This run uses the IHP SG13G2 PDK with a modified .lib file. The gates' delay, capacitance and power values were changed, so the results differ from those of the original IHP SG13G2. The other PDK files (.lef, .gds, wire RC) are unchanged.

## src/rtl/ram_stream_reader.sv

```systemverilog
// ram_stream_reader: sweeps a RAM address range and streams the words out with valid/ready backpressure.
// Define RAM_RDR_WRAP_EN to let the address range wrap past the top of the RAM instead of rejecting it.
module ram_stream_reader #(
   parameter int DATA_WIDTH = 8,
   parameter int ADDR_WIDTH = 8
) (
   input  logic                  clk,
   input  logic                  rst_n,
   input  logic                  start,
   input  logic [ADDR_WIDTH-1:0] start_addr,
   input  logic [ADDR_WIDTH:0]   len,
   output logic                  busy,
   output logic                  done,
   output logic                  err,
   output logic [ADDR_WIDTH-1:0] ram_addr,
   output logic                  ram_we,
   output logic [DATA_WIDTH-1:0] ram_data,
   input  logic [DATA_WIDTH-1:0] ram_q,
   output logic [DATA_WIDTH-1:0] out_data,
   output logic                  out_valid,
   input  logic                  out_ready,
   output logic                  out_last
);
   typedef enum logic [1:0] {IDLE, READ, DRAIN} state_t;
   state_t state, next_state;
   logic [ADDR_WIDTH-1:0] ptr;
   logic [ADDR_WIDTH:0]   rem, len_r, dcnt;
   logic [1:0]            infl;
   logic [DATA_WIDTH-1:0] fifo [4];
   logic [1:0]            wr_ptr, rd_ptr;
   logic [2:0]            occ;
   logic reject, accept, room, issue, pop, is_last, done_d, err_d;
`ifdef RAM_RDR_WRAP_EN
   assign reject = 1'b0;
`else
   localparam logic [ADDR_WIDTH+1:0] SPAN = {2'b01, {ADDR_WIDTH{1'b0}}};
   logic [ADDR_WIDTH+1:0] end_sum;
   assign end_sum = {2'b00, start_addr} + {1'b0, len};
   assign reject  = end_sum > SPAN;
`endif
   assign ram_we    = 1'b0;
   assign ram_data  = '0;
   assign busy      = state != IDLE;
   assign out_valid = occ != 3'd0;
   assign out_data  = out_valid ? fifo[rd_ptr] : '0;
   assign is_last   = dcnt == len_r - 1'b1;
   assign out_last  = out_valid & is_last;
   assign pop       = out_valid & out_ready;
   assign accept    = (state == IDLE) & start & (len != '0) & ~reject;
   // Credit check: buffered plus in-flight words, net of this cycle's pop, must leave a free slot.
   assign room      = {1'b0, occ} + {3'b0, infl[0]} + {3'b0, infl[1]} <= 4'd3 + {3'b0, pop};
   always_comb begin
      next_state = state;
      issue      = 1'b0;
      done_d     = 1'b0;
      err_d      = 1'b0;
      case (state)
         IDLE: begin
            issue  = accept;
            err_d  = start & reject;
            done_d = start & (len == '0);
            if (accept) next_state = (len == 1) ? DRAIN : READ;
         end
         READ: begin
            issue = room;
            if (room && rem == 1) next_state = DRAIN;
         end
         DRAIN: begin
            done_d = pop & is_last;
            if (pop && is_last) next_state = IDLE;
         end
         default: next_state = IDLE;
      endcase
   end
   always_ff @(posedge clk or negedge rst_n)
      if (!rst_n) state <= IDLE;
      else state <= next_state;
   always_ff @(posedge clk or negedge rst_n) begin
      if (!rst_n) begin
         ram_addr <= '0;
         ptr      <= '0;
         rem      <= '0;
         len_r    <= '0;
         dcnt     <= '0;
         infl     <= '0;
         wr_ptr   <= '0;
         rd_ptr   <= '0;
         occ      <= '0;
         done     <= 1'b0;
         err      <= 1'b0;
      end else begin
         done <= done_d;
         err  <= err_d;
         infl <= {infl[0], issue};
         if (accept) begin
            ram_addr <= start_addr;
            ptr      <= start_addr + 1'b1;
            rem      <= len - 1'b1;
            len_r    <= len;
            dcnt     <= '0;
         end else if (issue) begin
            ram_addr <= ptr;
            ptr      <= ptr + 1'b1;
            rem      <= rem - 1'b1;
         end
         if (pop) begin
            rd_ptr <= rd_ptr + 1'b1;
            dcnt   <= dcnt + 1'b1;
         end
         if (infl[1]) wr_ptr <= wr_ptr + 1'b1;
         occ <= occ + {2'b0, infl[1]} - {2'b0, pop};
      end
   end
   always_ff @(posedge clk)
      if (infl[1]) fifo[wr_ptr] <= ram_q;
endmodule
```

## config.mk

```make
export PLATFORM = ihp-sg13g2
export DESIGN_NAME = ram_stream_reader
export DESIGN_NICKNAME = d
export VERILOG_FILES = /design/src/rtl/ram_stream_reader.sv
export SDC_FILE = /design/constraint.sdc
export NUM_CORES = 1
export LEC_CHECK = 0
export BUFFER_PORTS_ARGS = -buffer_cell sg13g2_buf_2
export CAP_MARGIN = 0
export CELL_PAD_IN_SITES_DETAIL_PLACEMENT = 1
export CELL_PAD_IN_SITES_GLOBAL_PLACEMENT = 2
export CORE_MARGIN = 20
export CORE_UTILIZATION = 44
export DETAILED_ROUTE_END_ITERATION = 10
export LIB_FILES = /design/modified/sg13g2_stdcell_typ_1p20V_25C.lib
export PLACE_DENSITY = 0.93
export REMOVE_ABC_BUFFERS = 1
export SLEW_MARGIN = 10
export SYNTH_ARGS = -nofsm -noshare
export SYNTH_HDL_FRONTEND = slang
export SYNTH_SLANG_ARGS = --single-unit
```

## constraint.sdc

```tcl
create_clock -name clk -period 4.02 [get_ports clk]
set_clock_uncertainty 0.05 [all_clocks]
set_input_delay 0.201 -clock clk [delete_from_list [all_inputs] [get_ports clk]]
set_output_delay 0.201 -clock clk [all_outputs]
set_load 0.01 [all_outputs]
```

## ihp-sg13g2_excerpts/config.mk

```make
# Some lines of ihp-sg13g2/config.mk
# A value set with ?= is a default, which the design's own settings replace.
export DONT_USE_CELLS += \
sg13g2_lgcp_1 \
sg13g2_sighold \
sg13g2_slgcp_1 \
sg13g2_dfrbp_2
export IO_PLACER_V ?= Metal2
export IO_PLACER_H ?= Metal3
export MIN_ROUTING_LAYER    ?= Metal2
export MAX_ROUTING_LAYER    ?= Metal5
```

## ihp-sg13g2_excerpts/tech.lef

```lef
# Some lines of ihp-sg13g2/lef/sg13g2_tech.lef
LAYER Metal1
  TYPE ROUTING ;
  DIRECTION HORIZONTAL ;
  PITCH 0.42 ;
  WIDTH 0.16 ;
END Metal1
LAYER Metal2
  TYPE ROUTING ;
  DIRECTION VERTICAL ;
  PITCH 0.48 ;
  WIDTH 0.20 ;
END Metal2
LAYER Metal3
  TYPE ROUTING ;
  DIRECTION HORIZONTAL ;
  PITCH 0.42 ;
  WIDTH 0.20 ;
END Metal3
LAYER Metal4
  TYPE ROUTING ;
  DIRECTION VERTICAL ;
  PITCH 0.48 ;
  WIDTH 0.20 ;
END Metal4
LAYER Metal5
  TYPE ROUTING ;
  DIRECTION HORIZONTAL ;
  PITCH 0.42 ;
  WIDTH 0.20 ;
END Metal5
# Some lines of ihp-sg13g2/lef/sg13g2_stdcell.lef
SITE CoreSite
  CLASS CORE ;
  SIZE 0.48 BY 3.78 ;
END CoreSite
```

## ihp-sg13g2_excerpts/setRC.tcl

```tcl
# Some lines of ihp-sg13g2/setRC.tcl
# Resistance in kohm and capacitance in pF, per um of wire. Final timing uses extracted values instead.
set_layer_rc -layer Metal2 -resistance 2.53519E-03 -capacitance 1.69121E-04
set_layer_rc -layer Metal3 -resistance 1.54329E-03 -capacitance 1.82832E-04
set_layer_rc -layer Metal4 -resistance 6.31424E-04 -capacitance 1.66454E-04
set_layer_rc -layer Metal5 -resistance 6.84051E-04 -capacitance 8.57431E-05
set_wire_rc -signal -resistance 2.07259E-03 -capacitance 1.73072E-04
set_wire_rc -clock -resistance 2.48603E-03 -capacitance 1.44812E-04
```

## ihp-sg13g2_excerpts/modified/cells.lib

```liberty
/* modified .lib (not the original values) */
/* Excerpt of the modified library that the flow read. It holds, for a selection of cell families,
   the type with the most total area after synthesis of run 1. It also covers part of the worst
   setup path after synthesis of run 1. Some of that path's arcs have their delay table, with only
   the index points near the path's slews and loads. Of an arc's conditions, only those that set its
   delay on the path are kept. Further tables are examples, with their first few index points only.
   Other cells, attributes and tables are omitted. */
/* /design/modified/sg13g2_stdcell_typ_1p20V_25C.lib (modified) */
library (sg13g2_stdcell_typ_1p20V_25C) {
  delay_model : table_lookup;
  capacitive_load_unit (1,pf);
  leakage_power_unit : "1pW";
  time_unit : "1ns";
  voltage_unit : "1V";
  nom_voltage : 1.2;
  power_lut_template (POWER_7x7ds1) {
    variable_1 : input_transition_time;
    variable_2 : total_output_net_capacitance;
  }
  lu_table_template (TIMING_DELAY_7x7ds1) {
    variable_1 : input_net_transition;
    variable_2 : total_output_net_capacitance;
  }
  power_lut_template (passive_POWER_7x1ds1) {
    variable_1 : input_transition_time;
  }
  cell (sg13g2_a21oi_1) {
    area : 9.072;
    cell_leakage_power : 124.78;
    pin (Y) {
      direction : "output";
      function : "!((A1*A2)+B1)";
      timing () {
        related_pin : "A2";
        timing_sense : negative_unate;
        timing_type : combinational;
        cell_rise (TIMING_DELAY_7x7ds1) {
          index_1 ("0.0186, 0.0966");
          index_2 ("0.001, 0.0234");
          values ( \
            "0.0681324, 0.231199", \
            "0.103074, 0.27235" \
          );
        }
      }
    }
    pin (A1) {
      direction : "input";
      capacitance : 0.00274267;
      rise_capacitance : 0.00271719;
      fall_capacitance : 0.00276815;
    }
    pin (A2) {
      direction : "input";
      capacitance : 0.00277504;
      rise_capacitance : 0.0028172;
      fall_capacitance : 0.00273288;
    }
    pin (B1) {
      direction : "input";
      capacitance : 0.00261924;
      rise_capacitance : 0.00268341;
      fall_capacitance : 0.00255509;
    }
  }
  cell (sg13g2_and2_1) {
    area : 9.072;
    cell_leakage_power : 220.176;
    pin (X) {
      direction : "output";
      function : "(A*B)";
    }
    pin (A) {
      direction : "input";
      capacitance : 0.00292394;
      rise_capacitance : 0.00292603;
      fall_capacitance : 0.00292185;
    }
    pin (B) {
      direction : "input";
      capacitance : 0.00291654;
      rise_capacitance : 0.00297792;
      fall_capacitance : 0.00285515;
    }
  }
  cell (sg13g2_and4_1) {
    area : 14.5152;
    pin (X) {
      direction : "output";
      function : "(A*B*C*D)";
      timing () {
        related_pin : "D";
        timing_sense : positive_unate;
        timing_type : combinational;
        cell_rise (TIMING_DELAY_7x7ds1) {
          index_1 ("0.0186, 0.0966, 0.174");
          index_2 ("0.001, 0.0234");
          values ( \
            "0.244421, 0.389401", \
            "0.293333, 0.438984", \
            "0.329257, 0.476739" \
          );
        }
      }
    }
    pin (A) {
      direction : "input";
      capacitance : 0.00272524;
      rise_capacitance : 0.00270986;
      fall_capacitance : 0.00274061;
    }
    pin (B) {
      direction : "input";
      capacitance : 0.00287016;
      rise_capacitance : 0.0029098;
      fall_capacitance : 0.00283051;
    }
    pin (C) {
      direction : "input";
      capacitance : 0.00286487;
      rise_capacitance : 0.00291522;
      fall_capacitance : 0.00281452;
    }
    pin (D) {
      direction : "input";
      capacitance : 0.00287402;
      rise_capacitance : 0.00293523;
      fall_capacitance : 0.00281281;
    }
  }
  cell (sg13g2_buf_1) {
    area : 7.2576;
    cell_leakage_power : 109.214;
    pin (X) {
      direction : "output";
      function : "A";
    }
    pin (A) {
      direction : "input";
      capacitance : 0.00215022;
      rise_capacitance : 0.00217809;
      fall_capacitance : 0.00212235;
    }
  }
  cell (sg13g2_buf_2) {
    area : 9.072;
    pin (X) {
      direction : "output";
      function : "A";
      timing () {
        related_pin : "A";
        timing_sense : positive_unate;
        timing_type : combinational;
        cell_rise (TIMING_DELAY_7x7ds1) {
          index_1 ("0.0186, 0.0966, 0.174");
          index_2 ("0.001, 0.0468, 0.078");
          values ( \
            "0.0622358, 0.140084, 0.188663", \
            "0.103794, 0.182843, 0.231368", \
            "0.130684, 0.211376, 0.259976" \
          );
        }
      }
    }
    pin (A) {
      direction : "input";
      capacitance : 0.0024883;
      rise_capacitance : 0.00252985;
      fall_capacitance : 0.00244674;
    }
  }
  cell (sg13g2_dfrbpq_1) {
    area : 48.9888;
    cell_leakage_power : 495.201;
    pin (Q) {
      direction : "output";
      function : "IQ";
      timing () {
        related_pin : "CLK";
        timing_sense : non_unate;
        timing_type : rising_edge;
        cell_fall (TIMING_DELAY_7x7ds1) {
          index_1 ("0.0186, 0.0966, 0.174");
          index_2 ("0.001, 0.0234");
          values ( \
            "0.231428, 0.313677", \
            "0.287841, 0.370279", \
            "0.325766, 0.40816" \
          );
        }
      }
    }
    pin (CLK) {
      direction : "input";
      capacitance : 0.00379446;
      rise_capacitance : 0.00406801;
      fall_capacitance : 0.00347532;
      internal_power () {
        rise_power (passive_POWER_7x1ds1) {
          index_1 ("0.0186, 0.0966, 0.174");
          values ( \
            "0.0181168, 0.0174832, 0.0175265" \
          );
        }
      }
    }
    pin (D) {
      direction : "input";
      capacitance : 0.00194488;
      rise_capacitance : 0.00193106;
      fall_capacitance : 0.00195872;
    }
    pin (RESET_B) {
      direction : "input";
      capacitance : 0.00696872;
      rise_capacitance : 0.00698233;
      fall_capacitance : 0.00695738;
    }
    ff (IQ,IQN) {
      clear : "RESET_B'";
      clocked_on : "CLK";
      next_state : "D";
    }
  }
  cell (sg13g2_inv_1) {
    area : 5.4432;
    cell_leakage_power : 108.366;
    pin (Y) {
      direction : "output";
      function : "!(A)";
      timing () {
        related_pin : "A";
        timing_sense : negative_unate;
        timing_type : combinational;
        cell_rise (TIMING_DELAY_7x7ds1) {
          index_1 ("0.0186, 0.0966");
          index_2 ("0.001, 0.0234, 0.039");
          values ( \
            "0.0271454, 0.112064, 0.169141", \
            "0.0525801, 0.16814, 0.227491" \
          );
        }
      }
    }
    pin (A) {
      direction : "input";
      capacitance : 0.00283878;
      rise_capacitance : 0.00289001;
      fall_capacitance : 0.00278755;
    }
  }
  cell (sg13g2_mux2_1) {
    area : 18.144;
    cell_leakage_power : 268.51;
    pin (X) {
      direction : "output";
      function : "(!S*A0)+(S*A1)";
      timing () {
        related_pin : "A1";
        timing_sense : positive_unate;
        timing_type : combinational;
        cell_fall (TIMING_DELAY_7x7ds1) {
          index_1 ("0.0186, 0.0966, 0.174");
          index_2 ("0.001, 0.0234, 0.039");
          values ( \
            "0.124152, 0.219863, 0.267885", \
            "0.164704, 0.261679, 0.309951", \
            "0.195455, 0.29515, 0.343773" \
          );
        }
      }
      internal_power () {
        related_pin : "S";
        rise_power (POWER_7x7ds1) {
          index_1 ("0.0186, 0.0966, 0.174");
          index_2 ("0.001, 0.0234");
          values ( \
            "0.0127982, 0.0133349", \
            "0.0126695, 0.0131789", \
            "0.0126255, 0.0130351" \
          );
        }
      }
    }
    pin (A0) {
      direction : "input";
      capacitance : 0.0035313;
      rise_capacitance : 0.00358522;
      fall_capacitance : 0.00347736;
    }
    pin (A1) {
      direction : "input";
      capacitance : 0.00366345;
      rise_capacitance : 0.00371716;
      fall_capacitance : 0.00360975;
    }
    pin (S) {
      direction : "input";
      capacitance : 0.00641389;
      rise_capacitance : 0.00647267;
      fall_capacitance : 0.00635512;
    }
  }
  cell (sg13g2_nand2_1) {
    area : 7.2576;
    cell_leakage_power : 112.119;
    pin (Y) {
      direction : "output";
      function : "!(A*B)";
    }
    pin (A) {
      direction : "input";
      capacitance : 0.00328996;
      rise_capacitance : 0.00333751;
      fall_capacitance : 0.00324241;
    }
    pin (B) {
      direction : "input";
      capacitance : 0.00339506;
      rise_capacitance : 0.00352947;
      fall_capacitance : 0.00326063;
    }
  }
  cell (sg13g2_nand2b_1) {
    area : 9.072;
    pin (Y) {
      direction : "output";
      function : "!(!A_N*B)";
      timing () {
        related_pin : "A_N";
        timing_sense : positive_unate;
        timing_type : combinational;
        cell_fall (TIMING_DELAY_7x7ds1) {
          index_1 ("0.0186, 0.0966, 0.174");
          index_2 ("0.001, 0.0234, 0.039");
          values ( \
            "0.0920959, 0.233268, 0.327465", \
            "0.139441, 0.281486, 0.375908", \
            "0.168815, 0.311296, 0.405721" \
          );
        }
      }
    }
    pin (A_N) {
      direction : "input";
      capacitance : 0.00255609;
      rise_capacitance : 0.00259019;
      fall_capacitance : 0.00252198;
    }
    pin (B) {
      direction : "input";
      capacitance : 0.00344892;
      rise_capacitance : 0.00358383;
      fall_capacitance : 0.00331403;
    }
  }
  cell (sg13g2_nor2_2) {
    area : 10.8864;
    pin (Y) {
      direction : "output";
      function : "!(A+B)";
      timing () {
        related_pin : "B";
        timing_sense : negative_unate;
        timing_type : combinational;
        cell_rise (TIMING_DELAY_7x7ds1) {
          index_1 ("0.0186, 0.0966");
          index_2 ("0.001, 0.0234, 0.039");
          values ( \
            "0.0406898, 0.130106, 0.189917", \
            "0.0675762, 0.174547, 0.235702" \
          );
        }
      }
    }
    pin (A) {
      direction : "input";
      capacitance : 0.00742825;
      rise_capacitance : 0.00736973;
      fall_capacitance : 0.00748677;
    }
    pin (B) {
      direction : "input";
      capacitance : 0.00717353;
      rise_capacitance : 0.00736143;
      fall_capacitance : 0.00698561;
    }
  }
  cell (sg13g2_nor2b_1) {
    area : 9.072;
    cell_leakage_power : 128.955;
    pin (Y) {
      direction : "output";
      function : "!(A+!B_N)";
    }
    pin (A) {
      direction : "input";
      capacitance : 0.00374205;
      rise_capacitance : 0.00383665;
      fall_capacitance : 0.00364746;
    }
    pin (B_N) {
      direction : "input";
      capacitance : 0.00290039;
      rise_capacitance : 0.00293905;
      fall_capacitance : 0.00286175;
    }
  }
  cell (sg13g2_o21ai_1) {
    area : 9.072;
    cell_leakage_power : 160.833;
    pin (Y) {
      direction : "output";
      function : "!((A1+A2)*B1)";
      timing () {
        related_pin : "A2";
        timing_sense : negative_unate;
        timing_type : combinational;
        cell_fall (TIMING_DELAY_7x7ds1) {
          index_1 ("0.0966, 0.174, 0.3294");
          index_2 ("0.001, 0.0234");
          values ( \
            "0.0788327, 0.212614", \
            "0.0948418, 0.249042", \
            "0.11378, 0.307703" \
          );
        }
      }
    }
    pin (A1) {
      direction : "input";
      capacitance : 0.00340527;
      rise_capacitance : 0.00349882;
      fall_capacitance : 0.00331171;
    }
    pin (A2) {
      direction : "input";
      capacitance : 0.00337401;
      rise_capacitance : 0.00356282;
      fall_capacitance : 0.0031852;
    }
    pin (B1) {
      direction : "input";
      capacitance : 0.00324173;
      rise_capacitance : 0.00333262;
      fall_capacitance : 0.00315084;
    }
  }
  cell (sg13g2_or2_1) {
    area : 9.072;
    cell_leakage_power : 144.768;
    pin (X) {
      direction : "output";
      function : "(A+B)";
    }
    pin (A) {
      direction : "input";
      capacitance : 0.00227125;
      rise_capacitance : 0.00226256;
      fall_capacitance : 0.00227993;
    }
    pin (B) {
      direction : "input";
      capacitance : 0.00211335;
      rise_capacitance : 0.00216104;
      fall_capacitance : 0.00206565;
    }
  }
  cell (sg13g2_or3_1) {
    area : 12.7008;
    pin (X) {
      direction : "output";
      function : "(A+B+C)";
      timing () {
        related_pin : "C";
        timing_sense : positive_unate;
        timing_type : combinational;
        cell_fall (TIMING_DELAY_7x7ds1) {
          index_1 ("0.0186, 0.0966, 0.174");
          index_2 ("0.001, 0.0234, 0.039");
          values ( \
            "0.170086, 0.282914, 0.34091", \
            "0.213371, 0.327181, 0.384719", \
            "0.248191, 0.363975, 0.422226" \
          );
        }
      }
    }
    pin (A) {
      direction : "input";
      capacitance : 0.00238669;
      rise_capacitance : 0.00239643;
      fall_capacitance : 0.00237697;
    }
    pin (B) {
      direction : "input";
      capacitance : 0.00232542;
      rise_capacitance : 0.00235923;
      fall_capacitance : 0.00229161;
    }
    pin (C) {
      direction : "input";
      capacitance : 0.00221083;
      rise_capacitance : 0.00229944;
      fall_capacitance : 0.00212224;
    }
  }
  cell (sg13g2_tiehi) {
    area : 7.2576;
    cell_leakage_power : 78.3892;
    pin (L_HI) {
      direction : "output";
      function : "1";
    }
  }
  cell (sg13g2_xnor2_1) {
    area : 14.5152;
    cell_leakage_power : 299.941;
    pin (Y) {
      direction : "output";
      function : "!(A^B)";
      timing () {
        related_pin : "B";
        timing_sense : positive_unate;
        timing_type : combinational;
        when : "A";
        cell_fall (TIMING_DELAY_7x7ds1) {
          index_1 ("0.0966, 0.174, 0.3294");
          index_2 ("0.001, 0.0234, 0.039");
          values ( \
            "0.17361, 0.330027, 0.436643", \
            "0.208329, 0.366679, 0.473258", \
            "0.258107, 0.420863, 0.527171" \
          );
        }
      }
      internal_power () {
        related_pin : "B";
        rise_power (POWER_7x7ds1) {
          index_1 ("0.0186, 0.0966, 0.174");
          index_2 ("0.001, 0.0234, 0.039");
          values ( \
            "0.0124888, 0.0124369, 0.0121536", \
            "0.0119594, 0.0122069, 0.0121468", \
            "0.0119682, 0.0122288, 0.0121425" \
          );
        }
      }
    }
    pin (A) {
      direction : "input";
      capacitance : 0.00787051;
      rise_capacitance : 0.00791697;
      fall_capacitance : 0.00782404;
    }
    pin (B) {
      direction : "input";
      capacitance : 0.00712363;
      rise_capacitance : 0.00715345;
      fall_capacitance : 0.00709381;
    }
  }
}
```

The following results are with the modified .lib, not the original.
=== Yosys cells after proc, flatten, opt, wreduce, memory -nomap -nowiden ===
Memory sizes are Yosys's and may differ from the RTL's.
Cells that the tools add are included.

* $add $sub $neg: 14
* Bitwise operators: 9
* Reduce and logical (&&, ||, !) cells: 10
* $lt $le $gt $ge: 2
* Mux-type cells: 19
* Equal/unequal tests: 8

{| class="wikitable"
|+ Operators with widths
! operator !! number
|-
| 2-to-1 mux 8 bit || 5
|-
| 2-to-1 mux 9 bit || 4
|-
| subtractor 9 x 1 -> 9 bit (second input constant) || 3
|-
| == test 9 x 1 -> 1 bit (second input constant) || 2
|-
| adder 8 x 1 -> 8 bit (second input constant) || 2
|-
| adder 8 x 9 -> 10 bit || 1
|-
| greater-than comparator 10 x 9 -> 1 bit (second input constant) || 1
|-
| adder 9 x 1 -> 9 bit (second input constant) || 1
|-
| == test 9 bit || 1
|-
| logical NOT 9 bit || 1
|-
| nonzero test 9 bit || 1
|-
| bitwise AND 1 bit || 8
|-
| 2-to-1 mux 2 bit || 4
|-
| inequality test 2 bit (second input constant) || 3
|-
| case mux 2 bit (3 select lines) || 1
|-
| nonzero test 2 bit || 3
|-
| adder 2 x 1 -> 2 bit (second input constant) || 2
|-
| adder 3 x 1 -> 4 bit || 1
|-
| adder 4 x 1 -> 4 bit || 1
|-
| <= comparator 4 x 3 -> 1 bit || 1
|-
| case mux 1 bit (2 select lines) || 2
|-
| adder 2 x 1 -> 3 bit (first input constant) || 1
|-
| adder 3 x 1 -> 3 bit || 1
|-
| 2-to-1 mux 1 bit || 3
|-
| 8 further kinds || 9
|}

* Memories: 1
* Logic and storage cells: 75
* Register bits after elaboration: 56
* Input port bits: 29
* Bits in writable memories: 32

{| class="wikitable"
|+ Memory list
! memory !! words !! width !! read ports !! clocked after memory_dff !! wr ports !! line !! RTL
|-
| fifo || 4 || 8 || 1 || 0 || 1 || 29 || <nowiki>logic [DATA_WIDTH-1:0] fifo [4];</nowiki>
|}

=== Logic depth before layout (Yosys ltp) ===
Gate-level depths: netlist of run 1.

* Depth after elaboration: 7
* Depth in mapped cells: 14
* Mapped depth without buffers: 9

=== Worst setup path after synthesis of run 1 ===
OpenSTA, ideal clock, no wires.

* Path type: reg-to-reg
* From: register infl[1]
* To: register ptr[7]
* Path slack: 1528 ps
* Arrival: 2253 ps
* Buffers on the path: 3
* Library setup time: 189 ps
* Cell stages (with the launch flop): 13
* Path through: dfrbpq_1 > buf_4 > nand2b_1 > or3_1 > a21oi_1 > o21ai_1 > buf_1 > nor2_2 > and4_1 > buf_2 > nand4_1 > xnor2_1 > mux2_1

* Longest elaborated chain between the ends: 4

{| class="wikitable"
|+ RTL lines
! item !! line !! RTL
|-
| from (decl) || 28 || <nowiki>logic [1:0] infl;</nowiki>
|-
| from (signal assigned) || 94 || <nowiki>infl <= {infl[0], issue};</nowiki>
|-
| adder 4 x 1 -> 4 bit || 51 || <nowiki>assign room = {1'b0, occ} + {3'b0, infl[0]} + {3'b0, infl[1]} <= 4'd3 + {3'b0, pop};</nowiki>
|-
| <= comparator 4 x 3 -> 1 bit || 51 ||
|-
| case mux 1 bit (2 select lines) || 57 || <nowiki>case (state)</nowiki>
|-
| nonzero test 2 bit (no source line) || n/a ||
|-
| to (signal assigned) || 97 || <nowiki>ptr <= start_addr + 1'b1;</nowiki>
|-
| to (signal assigned) || 103 || <nowiki>ptr <= ptr + 1'b1;</nowiki>
|-
| to (decl) || 26 || <nowiki>logic [ADDR_WIDTH-1:0] ptr;</nowiki>
|}

No other way between the ends.
A chain may end at the register's enable or synchronous reset.

=== Worst setup path after layout of run 1 ===
* From: input len[1]
* To: register ptr[4]

* Longest elaborated chain between the ends: 6
* Elaborated cells between the ends (all ways): 9
* Those cells by class: add/sub (1); order compare (1); mux (2); bitwise (3); reduce/logical (2)

{| class="wikitable"
|+ RTL lines
! item !! line !! RTL
|-
| from (decl) || 11 || <nowiki>input logic [ADDR_WIDTH:0] len,</nowiki>
|-
| adder 8 x 9 -> 10 bit || 38 || <nowiki>assign end_sum = {2'b00, start_addr} + {1'b0, len};</nowiki>
|-
| greater-than comparator 10 x 9 -> 1 bit || 39 || <nowiki>assign reject = end_sum > SPAN;</nowiki>
|-
| NOT 1 bit || 49 || <nowiki>assign accept = (state == IDLE) & start & (len != '0) & ~reject;</nowiki>
|-
| bitwise AND 1 bit (*) || 49 ||
|-
| case mux 1 bit (2 select lines) || 57 ||
|-
| nonzero test 2 bit (no source line) || n/a ||
|}

Mark *: on every way between the ends. The rest lies on a longest branch, timed or not.

=== Cells and area after synthesis of run 1, for the excerpt's cell types ===
{| class="wikitable"
|+ Cells by type
! cell !! number !! area (µm²)
|-
| dfrbpq_1 || 88 || 4311.0
|-
| mux2_1 || 76 || 1378.9
|-
| xnor2_1 || 34 || 493.5
|-
| buf_1 || 44 || 319.3
|-
| nor2b_1 || 25 || 226.8
|-
| a21oi_1 || 22 || 199.6
|-
| o21ai_1 || 22 || 199.6
|-
| nand2_1 || 27 || 196.0
|-
| nand2b_1 || 11 || 99.8
|-
| or2_1 || 10 || 90.7
|-
| inv_1 || 16 || 87.1
|-
| and2_1 || 5 || 45.4
|-
| buf_2 || 5 || 45.4
|-
| and4_1 || 3 || 43.5
|-
| or3_1 || 3 || 38.1
|-
| nor2_2 || 1 || 10.9
|-
| tiehi || 1 || 7.3
|-
| other types (20) || 140 || 1910.3
|-
| all cells || 533 || 9703.2
|}

=== Worst setup path after synthesis of run 1, arc by arc ===
OpenSTA, ideal clock, no wires.

* Path type: reg-to-reg
* Launch clock arrival: 0.0000 ns

{| class="wikitable"
|+ Arc by arc
! cell !! pins !! transitions !! slew at the input (ns) !! fanout !! output load (pF) !! arc delay (ns)
|-
| dfrbpq_1 || CLK to Q || rise to fall || 0.0000 || 1 || 0.0034 || 0.2267
|-
| buf_4 || A to X || fall to fall || 0.0319 || 10 || 0.0409 || 0.1072
|-
| nand2b_1 || A_N to Y || fall to fall || 0.0507 || 3 || 0.0078 || 0.1547
|-
| or3_1 || C to X || fall to fall || 0.0935 || 1 || 0.0027 || 0.2204
|-
| a21oi_1 || A2 to Y || fall to rise || 0.0514 || 2 || 0.0071 || 0.1281
|-
| o21ai_1 || A2 to Y || rise to fall || 0.1149 || 1 || 0.0021 || 0.0896
|-
| buf_1 || A to X || fall to fall || 0.0587 || 5 || 0.0212 || 0.1331
|-
| nor2_2 || B to Y || fall to rise || 0.0818 || 5 || 0.0198 || 0.1492
|-
| and4_1 || D to X || rise to rise || 0.1379 || 1 || 0.0025 || 0.3225
|-
| buf_2 || A to X || rise to rise || 0.0671 || 4 || 0.0179 || 0.1171
|-
| nand4_1 || D to Y || rise to fall || 0.0548 || 1 || 0.0071 || 0.2114
|-
| xnor2_1 || B to Y || fall to fall || 0.1829 || 1 || 0.0036 || 0.2296
|-
| mux2_1 || A1 to X || fall to fall || 0.0854 || 1 || 0.0020 || 0.1630
|}

* Arrival: 2.2527 ns
* Data required time: 3.7808 ns
* Path slack: 1.5281 ns

The following results are with the modified .lib, not the original.
==> results of run 1 <==
[logic make-up (layout without fill, tap and decap cells)]
| group | after synthesis | after routing | synth area share |
|---|---|---|---|
| flops | 88 | 88 | 0.444 |
| xor+xnor | 47 | 47 | 0.0703 |
| other cells | 2 | 41 | 0.00150 |
| buf+inv | 80 | 123 | 0.0851 |
| compound gates | 66 | 66 | 0.0697 |
| mux | 84 | 84 | 0.174 |
| simple gates | 166 | 166 | 0.156 |
[synth_stat cells, types with 6 or more instances]
master,number,area share
mux2_1,76,0.14
buf_8,7,0.017
mux4_1,8,0.031
nand3_1,17,0.016
nor2_1,23,0.017
inv_1,16,0.0090
a22oi_1,6,0.0067
or2_1,10,0.0093
nor4_1,7,0.0079
a21o_1,11,0.014
buf_1,44,0.033
nand2_1,27,0.020
nor2b_1,25,0.023
nand2b_1,11,0.010
a21oi_1,22,0.021
xnor2_1,34,0.051
xor2_1,13,0.019
nand4_1,6,0.0067
nor3_1,18,0.017
o21ai_1,22,0.021
dfrbpq_1,88,0.44
[cell type report]
| cell class | instances | area share |
|---|---|---|
| flip-flops and latches | 88 | 0.399 |
| repair buffers | 82 | 0.0648 |
| clock buffers | 25 | 0.0800 |
| tie cells | 41 | 0.0275 |
| multi-input cells | 363 | 0.421 |
| inverters | 16 | 0.00805 |
[through the flow]
step / total power [mW] / cells / setup slack, ns / hold slack, ns
after global placement: 4.45 / 590 / 0.602 / 0.328
after detailed placement: 4.52 / 590 / 0.398 / 0.334
after floorplan: 4.17 / 508 / 0.515 / 0.297
after CTS: 5.55 / 615 / 0.739 / 0.0893
final: 5.51 / 615 / 0.682 / 0.101
after global routing: 5.71 / 615 / 0.477 / 0.0472
[sequential cells by signal, indices dropped and copies added, names as in the netlist, 3 cells and up]
register	count
fifo	32
occ	3
len_r	9
ptr	8
rem	9
dcnt	9
ram_addr	8
[power by group through the flow]
stage          Combinational (mW)  Clock, mW  Sequential [mW]
6_report                     1.42       1.01             3.08
5_1_grt                      1.53       1.06             3.12
4_1_cts                      1.44       1.03             3.09
3_5_place_dp                 1.42          0             3.10
3_3_place_gp                 1.38          0             3.08
2_1_floorplan                1.10          0             3.08
[per-layer routing]
layer	GRT usage	vias to the layer above	wire, microns
Metal3	0.102	49	7490
Metal2	0.185	1826	10300
Metal4	0.00150	0	442
Metal5	0	-	0
Metal1	-	2008	-
[critical path, stage by stage]
cell,delay (ns)
buf_2,0.09
buf_1,0.22
nand3_1,0.22
a221oi_1,0.42
a221oi_1,0.36
nor2_1,0.23
nor4_1,0.14
nor4_1,0.26
a22oi_1,0.30
or2_1,0.35
buf_8,0.15
buf_1,0.23
mux2_1,0.25
[worst max path at each step]
stage                       start           to  depth (start not counted)
detailed placement         len[1]  ram_addr[5]                         13
global route               len[1]       ptr[4]                         13
CTS                        len[1]  ram_addr[6]                         13
floorplan           start_addr[0]       rem[8]                          9
global placement           len[1]  ram_addr[7]                         13
finish                     len[1]       ptr[4]                         13
==> flow_summary.toml, run 1 <==
[status]
status = "complete, but fails checks"
failed_checks = "max-fanout violations"

[run]
drv_cap = 0

[sta]
rsz0062_at_grt = "false"
clock.fmax_ghz = 0.300
fanout_violations = 1
period_needed_ns = 3.34
slew_headroom = 0.619
fin_tns_setup_ns = 0
finalCritPeriodShare = 0.830
worst_slew_pin_slew_ns = 0.954
setup_viol = 0
hold_viol = 0
slew_violations = 0

[critical_path]
critical_path_class = "in2reg"
crit_fanout = 8
cp_data_arrival_time_ns = 3.43
cp.required_ns = 4.11
rr_endpoint = "ptr[7]"
r2r-start = "occ[0]"
r2r_setup_slack_ns = 1.04
cp-end-kind = "register"
cp-start-kind = "input pin"
reg2reg_depth = 10

[grt]
grt_pass1_wl_microns = 28600
grt_pass1_vias = 4195
grt_max_degree = 17
grt-ovfl-total = 0
antenna_found_initial = 0
grt.total_usage = 0.0697

[floorplan]
rows = 38
die_h_microns = 189
start_util = 0.455
taps = 0
die_w_microns = 189
core_sq_mm = 0.0213
io_pins = 59
die_area_sq_mm = 0.0355

[power]
power.density_mw_per_mm2 = 510
pwr-share-clk = 0.184
p_int_mw = 4.47
pwr-share-seq = 0.559
comb_power_share = 0.257
switching_power_mw = 1.04
ir_worst_vdd_v = 0.00467
p_leak_nw = 866
switching_share = 0.189

[clock_tree]
cts_buffers = 17
hold_buffers = 0
cts_setup_buffers = 0
root_buffer = "buf_8"
cts.sinks = 88
clk_pin_slew_ns = 0.03
htreeDepth = 4
cts_tree = "built"
cts_resized = 0
insertion_delay_ns = 0.34
clk_path_buf_depth = 2

[layout]
syn_to_final_growth_pct = 11.4
stdcell_area_sq_mm = 0.0108
final_core_util = 0.508
final_common_cell = "dfrbpq_1"
multi_input_area_sq_mm = 0.00455
seq_area_sq_mm = 0.00431
fillers = 1380
drive_above_1_share = 0.128
diodes = 0
final_cell_mix = "dfrbpq_1 (88), mux2_1 (76), buf_2 (49), xnor2_1 (34)"
nNetsFinal = 638

[logic_synthesis]
seq_area_frac_synth = 0.444
yosysWarnings = 1
synthFlopType = "dfrbpq_1"
yosysUniqueCellTypes = 37
mappedNetlistArea_sq_mm = 0.00970
avgSynthCellArea_sq_um = 18.2
synth_cells = 533
ys_ff_latch = 88

[min_path]
whs_path_depth = 2
hold_path_class = "in2reg"
min_from = "start"
holdPathEnd = "err"

[routing]
drcViolationCount = 0
via_count = 3883
vias_per_cell = 6.31
ant_nets = 0
first_pass_iters = 4
initialDrtViolationCount = 202
drt_wl_total_microns = 18200
wl_per_cell_microns = 29.6

[placed_design]
dpl_cell_area_sq_mm = 0.00995
place_congestion = 0.527
dp_hpwl_microns = 13900
port_buffers = 49
Note: power is estimated with default switching activity, not from simulation.
==> run 2, diff against run 1 <==
--- a/config.mk
+++ b/config.mk
@@ -10,10 +10,10 @@
 export CELL_PAD_IN_SITES_DETAIL_PLACEMENT = 1
 export CELL_PAD_IN_SITES_GLOBAL_PLACEMENT = 2
 export CORE_MARGIN = 20
-export CORE_UTILIZATION = 44
+export CORE_UTILIZATION = 37
 export DETAILED_ROUTE_END_ITERATION = 10
 export LIB_FILES = /design/modified/sg13g2_stdcell_typ_1p20V_25C.lib
-export PLACE_DENSITY = 0.93
+export PLACE_DENSITY = 0.84
 export REMOVE_ABC_BUFFERS = 1
 export SLEW_MARGIN = 10
 export SYNTH_ARGS = -nofsm -noshare
==> constraint.sdc (replaced) <==
create_clock -name clk -period 2.9 [get_ports clk]
set_clock_uncertainty 0.05 [all_clocks]
set_input_delay 0.145 -clock clk [delete_from_list [all_inputs] [get_ports clk]]
set_output_delay 0.145 -clock clk [all_outputs]
set_load 0.01 [all_outputs]
The following results are with the modified .lib, not the original.
==> flow_summary.toml, run 2 (same netlist as run 1, synthesis figures left out) <==
[sta]
setup_viol = 0
hold_viol = 0
clock.fmax_ghz = 0.379
hold_ws_ns = 0.0306
slew_violations = 0
rsz0062_at_grt = "false"
worst_slew_pin_slew_ns = 0.554
finalCritPeriodShare = 0.911
fanout_violations = 1
period_needed_ns = 2.64
slew_headroom = 0.779

[critical_path]
cp-end-kind = "register"
cp.required_ns = 2.99
cp_data_arrival_time_ns = 2.73
cp-start-kind = "register"
critical_path_class = "reg2reg"
crit_fanout = 6

[clock_tree]
cts_buffers = 17
clk_pin_slew_ns = 0.03
insertion_delay_ns = 0.33
cts_setup_buffers = 0
clk_path_buf_depth = 2
cts_tree = "built"
cts.sinks = 88
htreeDepth = 4
root_buffer = "buf_8"
hold_buffers = 0

[power]
p_leak_nw = 1220
p_int_mw = 6.20
switching_share = 0.190
comb_power_share = 0.258
pwr-share-clk = 0.184
switching_power_mw = 1.45
ir_worst_vdd_v = 0.00684
pwr-share-seq = 0.558
power.density_mw_per_mm2 = 697

[routing]
ant_nets = 0
vias_per_cell = 6.28
initialDrtViolationCount = 249
wl_per_cell_microns = 29.2
drcViolationCount = 0
via_count = 3949
first_pass_iters = 4
drt_wl_total_microns = 18400

[floorplan]
rows = 42
io_pins = 59
start_util = 0.378
die_w_microns = 202
taps = 0
die_h_microns = 202
core_sq_mm = 0.0257
die_area_sq_mm = 0.0408

[layout]
nNetsFinal = 652
top_register = "fifo"
diodes = 0
largest_reg_flops = 32
final_cell_mix = "dfrbpq_1 (88), mux2_1 (76), buf_2 (50), buf_1 (42), xnor2_1 (34)"
instances_no_fill = 629
final_common_cell = "dfrbpq_1"
final_core_util = 0.428
syn_to_final_growth_pct = 13.2
drive_above_1_share = 0.137

[placed_design]
placed_cells = 604
dp_hpwl_microns = 14100
place_congestion = 0.528
port_buffers = 49

[run]
drv_cap = 0

[status]
status = "complete, but fails checks"
failed_checks = "max-fanout violations"

[min_path]
hold_path_class = "in2reg"

[grt]
grt-ovfl-total = 0
grt.total_usage = 0.0606
grt_pass1_vias = 4244
grt_max_degree = 17
antenna_found_initial = 0
grt_pass1_wl_microns = 28800
run 2: final timing paths:
path	depth (start not counted)	slack, ns	start	endpoint
max	10	0.26	infl[1]	rem[6]
min	2	0.03	start	err
max reg2reg	10	0.26	infl[1]	rem[6]
min reg2reg	0	0.34	infl[0]	infl[1]
max in group asynchronous	3	1.97	rst_n	infl[0]
min in group asynchronous	1	0.10	rst_n	ram_addr[6]
run 2: layout make-up:
type	instances	area, sq um
clock buffer	25	865
fill	1710	14700
inverter	16	87.1
multi-input combinational	363	4570
sequential	88	4310
tie	41	298
timing repair buffer	96	853
run 2: power groups by stage:
| stage | combinational [mW] | sequential [mW] | clock [mW] |
|---|---|---|---|
| 2_1_floorplan | 1.52 | 4.26 | 0 |
| 6_report | 1.97 | 4.27 | 1.41 |
| 5_1_grt | 2.13 | 4.33 | 1.48 |
| 4_1_cts | 2.00 | 4.28 | 1.43 |
| 3_5_place_dp | 1.98 | 4.30 | 0 |
| 3_3_place_gp | 1.92 | 4.27 | 0 |
run 2: critical path: stages (launching register included):
cell,delay [ns]
dfrbpq_1,0.32
nand2b_1,0.22
or3_1,0.24
a21oi_1,0.15
o21ai_1,0.16
buf_1,0.19
or2_1,0.32
nor3_2,0.21
nor2b_1,0.22
xor2_1,0.23
mux2_1,0.16
run 2: repair_timing:
item / 4_1_cts / 5_1_grt
gates resized for setup: 0 / 3
endpoints found under the hold margin: 0 / 0
endpoints found under the setup margin: 0 / 5
run 2: per-layer routing:
metal	vias up	GRT usage	wire, microns
Metal1	2038	-	-
Metal2	1829	0.154	9890
Metal3	73	0.0932	7920
Metal4	9	0.00226	561
Metal5	-	0	18
run 2: metrics by stage:
| step | total power, mW | setup WS (ns) | area (sq um) | setup TNS [ns] |
|---|---|---|---|---|
| detailed placement | 6.28 | 0.0764 | 10100 | 0 |
| CTS | 7.71 | 0.0501 | 11000 | 0 |
| global placement | 6.20 | 0.175 | 10100 | 0 |
| floorplan | 5.78 | -0.549 | 9250 | -22.52 |
| global route | 7.93 | 0.0605 | 11000 | 0 |
| finish | 7.66 | 0.259 | 11000 | 0 |
==> run 3, diff against run 2 <==
--- a/config.mk
+++ b/config.mk
@@ -10,10 +10,10 @@
 export CELL_PAD_IN_SITES_DETAIL_PLACEMENT = 1
 export CELL_PAD_IN_SITES_GLOBAL_PLACEMENT = 2
 export CORE_MARGIN = 20
-export CORE_UTILIZATION = 37
+export CORE_UTILIZATION = 41
 export DETAILED_ROUTE_END_ITERATION = 10
 export LIB_FILES = /design/modified/sg13g2_stdcell_typ_1p20V_25C.lib
-export PLACE_DENSITY = 0.84
+export PLACE_DENSITY = 0.88
 export REMOVE_ABC_BUFFERS = 1
 export SLEW_MARGIN = 10
 export SYNTH_ARGS = -nofsm -noshare
==> constraint.sdc (replaced) <==
create_clock -name clk -period 2.66 [get_ports clk]
set_clock_uncertainty 0.05 [all_clocks]
set_input_delay 0.133 -clock clk [delete_from_list [all_inputs] [get_ports clk]]
set_output_delay 0.133 -clock clk [all_outputs]
set_load 0.01 [all_outputs]
The following results are with the modified .lib, not the original.
==> flow_summary.toml, run 3 (same netlist as run 1, synthesis figures left out) <==
[floorplan]
taps = 0
core_sq_mm = 0.0226
start_util = 0.429
die_h_microns = 194
io_pins = 59
rows = 39
die_w_microns = 194
die_area_sq_mm = 0.0376

[grt]
grt-ovfl-total = 0
antenna_found_initial = 0
grt_pass1_wl_microns = 28800
grt_pass1_vias = 4309
grt_max_degree = 17
grt.total_usage = 0.0670

[layout]
final_common_cell = "dfrbpq_1"
nNetsFinal = 665
drive_above_1_share = 0.150
top_register = "fifo"
final_cell_mix = "dfrbpq_1 (88), mux2_1 (76), buf_2 (56), buf_1 (50), xnor2_1 (34)"
largest_reg_flops = 32
syn_to_final_growth_pct = 14.5
diodes = 0

[sta]
finalCritPeriodShare = 0.935
hold_viol = 0
setup_ws_ns = 0.172
setup_viol = 0
clock.fmax_ghz = 0.402
slew_violations = 0
hold_ws_ns = 0.0200
slew_headroom = 0.773
fanout_violations = 1
worst_slew_pin_slew_ns = 0.570
period_needed_ns = 2.49

[placed_design]
dp_hpwl_microns = 14000
place_congestion = 0.528
port_buffers = 49
place_ws_ns = -0.0867

[routing]
wl_per_cell_microns = 28.4
vias_per_cell = 6.14
via_count = 3940
initialDrtViolationCount = 182
ant_nets = 0
first_pass_iters = 4
drcViolationCount = 0
drt_wl_total_microns = 18300

[clock_tree]
insertion_delay_ns = 0.33
cts_buffers = 17
htreeDepth = 4
clk_path_buf_depth = 2
root_buffer = "buf_8"
clk_pin_slew_ns = 0.03
cts.sinks = 88
cts_tree = "built"

[power]
switching_share = 0.190
p_int_mw = 6.78
comb_power_share = 0.260
ir_worst_vdd_v = 0.00914
p_leak_nw = 953
switching_power_mw = 1.59
pwr-share-seq = 0.557
pwr-share-clk = 0.183
p_total_mw = 8.37
power.density_mw_per_mm2 = 753

[status]
status = "complete, but fails checks"
failed_checks = "max-fanout violations"

[critical_path]
cp-start-kind = "register"
cp_data_arrival_time_ns = 2.30
cp.required_ns = 2.48
critical_path_class = "reg2out"
cp-end-kind = "primary output"
crit_fanout = 4

[run]
drv_cap = 0

[min_path]
hold_path_class = "in2reg"
==> run 3: cell count changes in the layout (fill, tap and decap cells not counted), moves of 3 or more <==
cell / before / now
nor4_1: 7 / 4
buf_1: 42 / 50
nor4_2: 0 / 3
buf_2: 50 / 56
==> run 3: layout make-up <==
type | count | area (sq um)
clock buffers | 25 | 865
repair buffers | 109 | 942
tie cells | 41 | 298
fillers | 1479 | 11500
multi-input cells | 363 | 4610
flip-flops and latches | 88 | 4310
inverters | 16 | 87.1
==> run 3: path summary, 6_finish.rpt <==
kind	cells past startpoint	startpoint	slack [ns]	to
max	8	len_r[1]	0.17	out_last
min	2	start	0.02	err
max reg2reg	10	infl[1]	0.21	ptr[6]
min reg2reg	0	infl[0]	0.35	infl[1]
max in group asynchronous	3	rst_n	1.73	dcnt[1]
min in group asynchronous	1	rst_n	0.05	ram_addr[4]
==> run 3: power groups by stage <==
stage	clock, mW	combinational [mW]	sequential (mW)
after floorplan	0	1.65	4.65
after global placement	0	2.10	4.65
after detailed placement	0	2.16	4.69
after CTS	1.55	2.18	4.66
after global routing	1.60	2.34	4.72
final	1.53	2.18	4.66
==> run 3: per-stage QoR <==
step,setup TNS (ns),instances,area [sq um],utilization
floorplan,-32.55,508,9250,-
global placement,-0.129,615,10200,0.449
detailed placement,-1.68,615,10200,0.449
CTS,0,640,11000,0.488
global route,-0.0113,642,11100,0.491
finish,0,642,11100,0.491
==> run 3: per-layer routing <==
layer | global-route usage | vias to the layer above | routed length [microns] | part of all wire
Metal5 | 0 | - | 3 | 0.00016
Metal3 | 0.101 | 34 | 7690 | 0.42
Metal1 | - | 2064 | - | -
Metal4 | 0.00108 | 2 | 333 | 0.018
Metal2 | 0.175 | 1840 | 10200 | 0.56
==> run 3: worst max-delay path, stage by stage (launching register included) <==
cell,delay (ns)
dfrbpq_1,0.34
or3_1,0.35
or2_1,0.24
and2_1,0.21
nor4_1,0.23
a21oi_1,0.10
nor3_1,0.19
buf_1,0.19
buf_2,0.13
==> run 3: timing repair <==
| item | 4_1_cts | 5_1_grt |
|---|---|---|
| setup buffers | 0 | 2 |
| endpoints found under the hold margin | 0 | 0 |
| gates resized for setup | 0 | 8 |
| hold buffers | 0 | 0 |
| setup endpoints to repair | 0 | 9 |
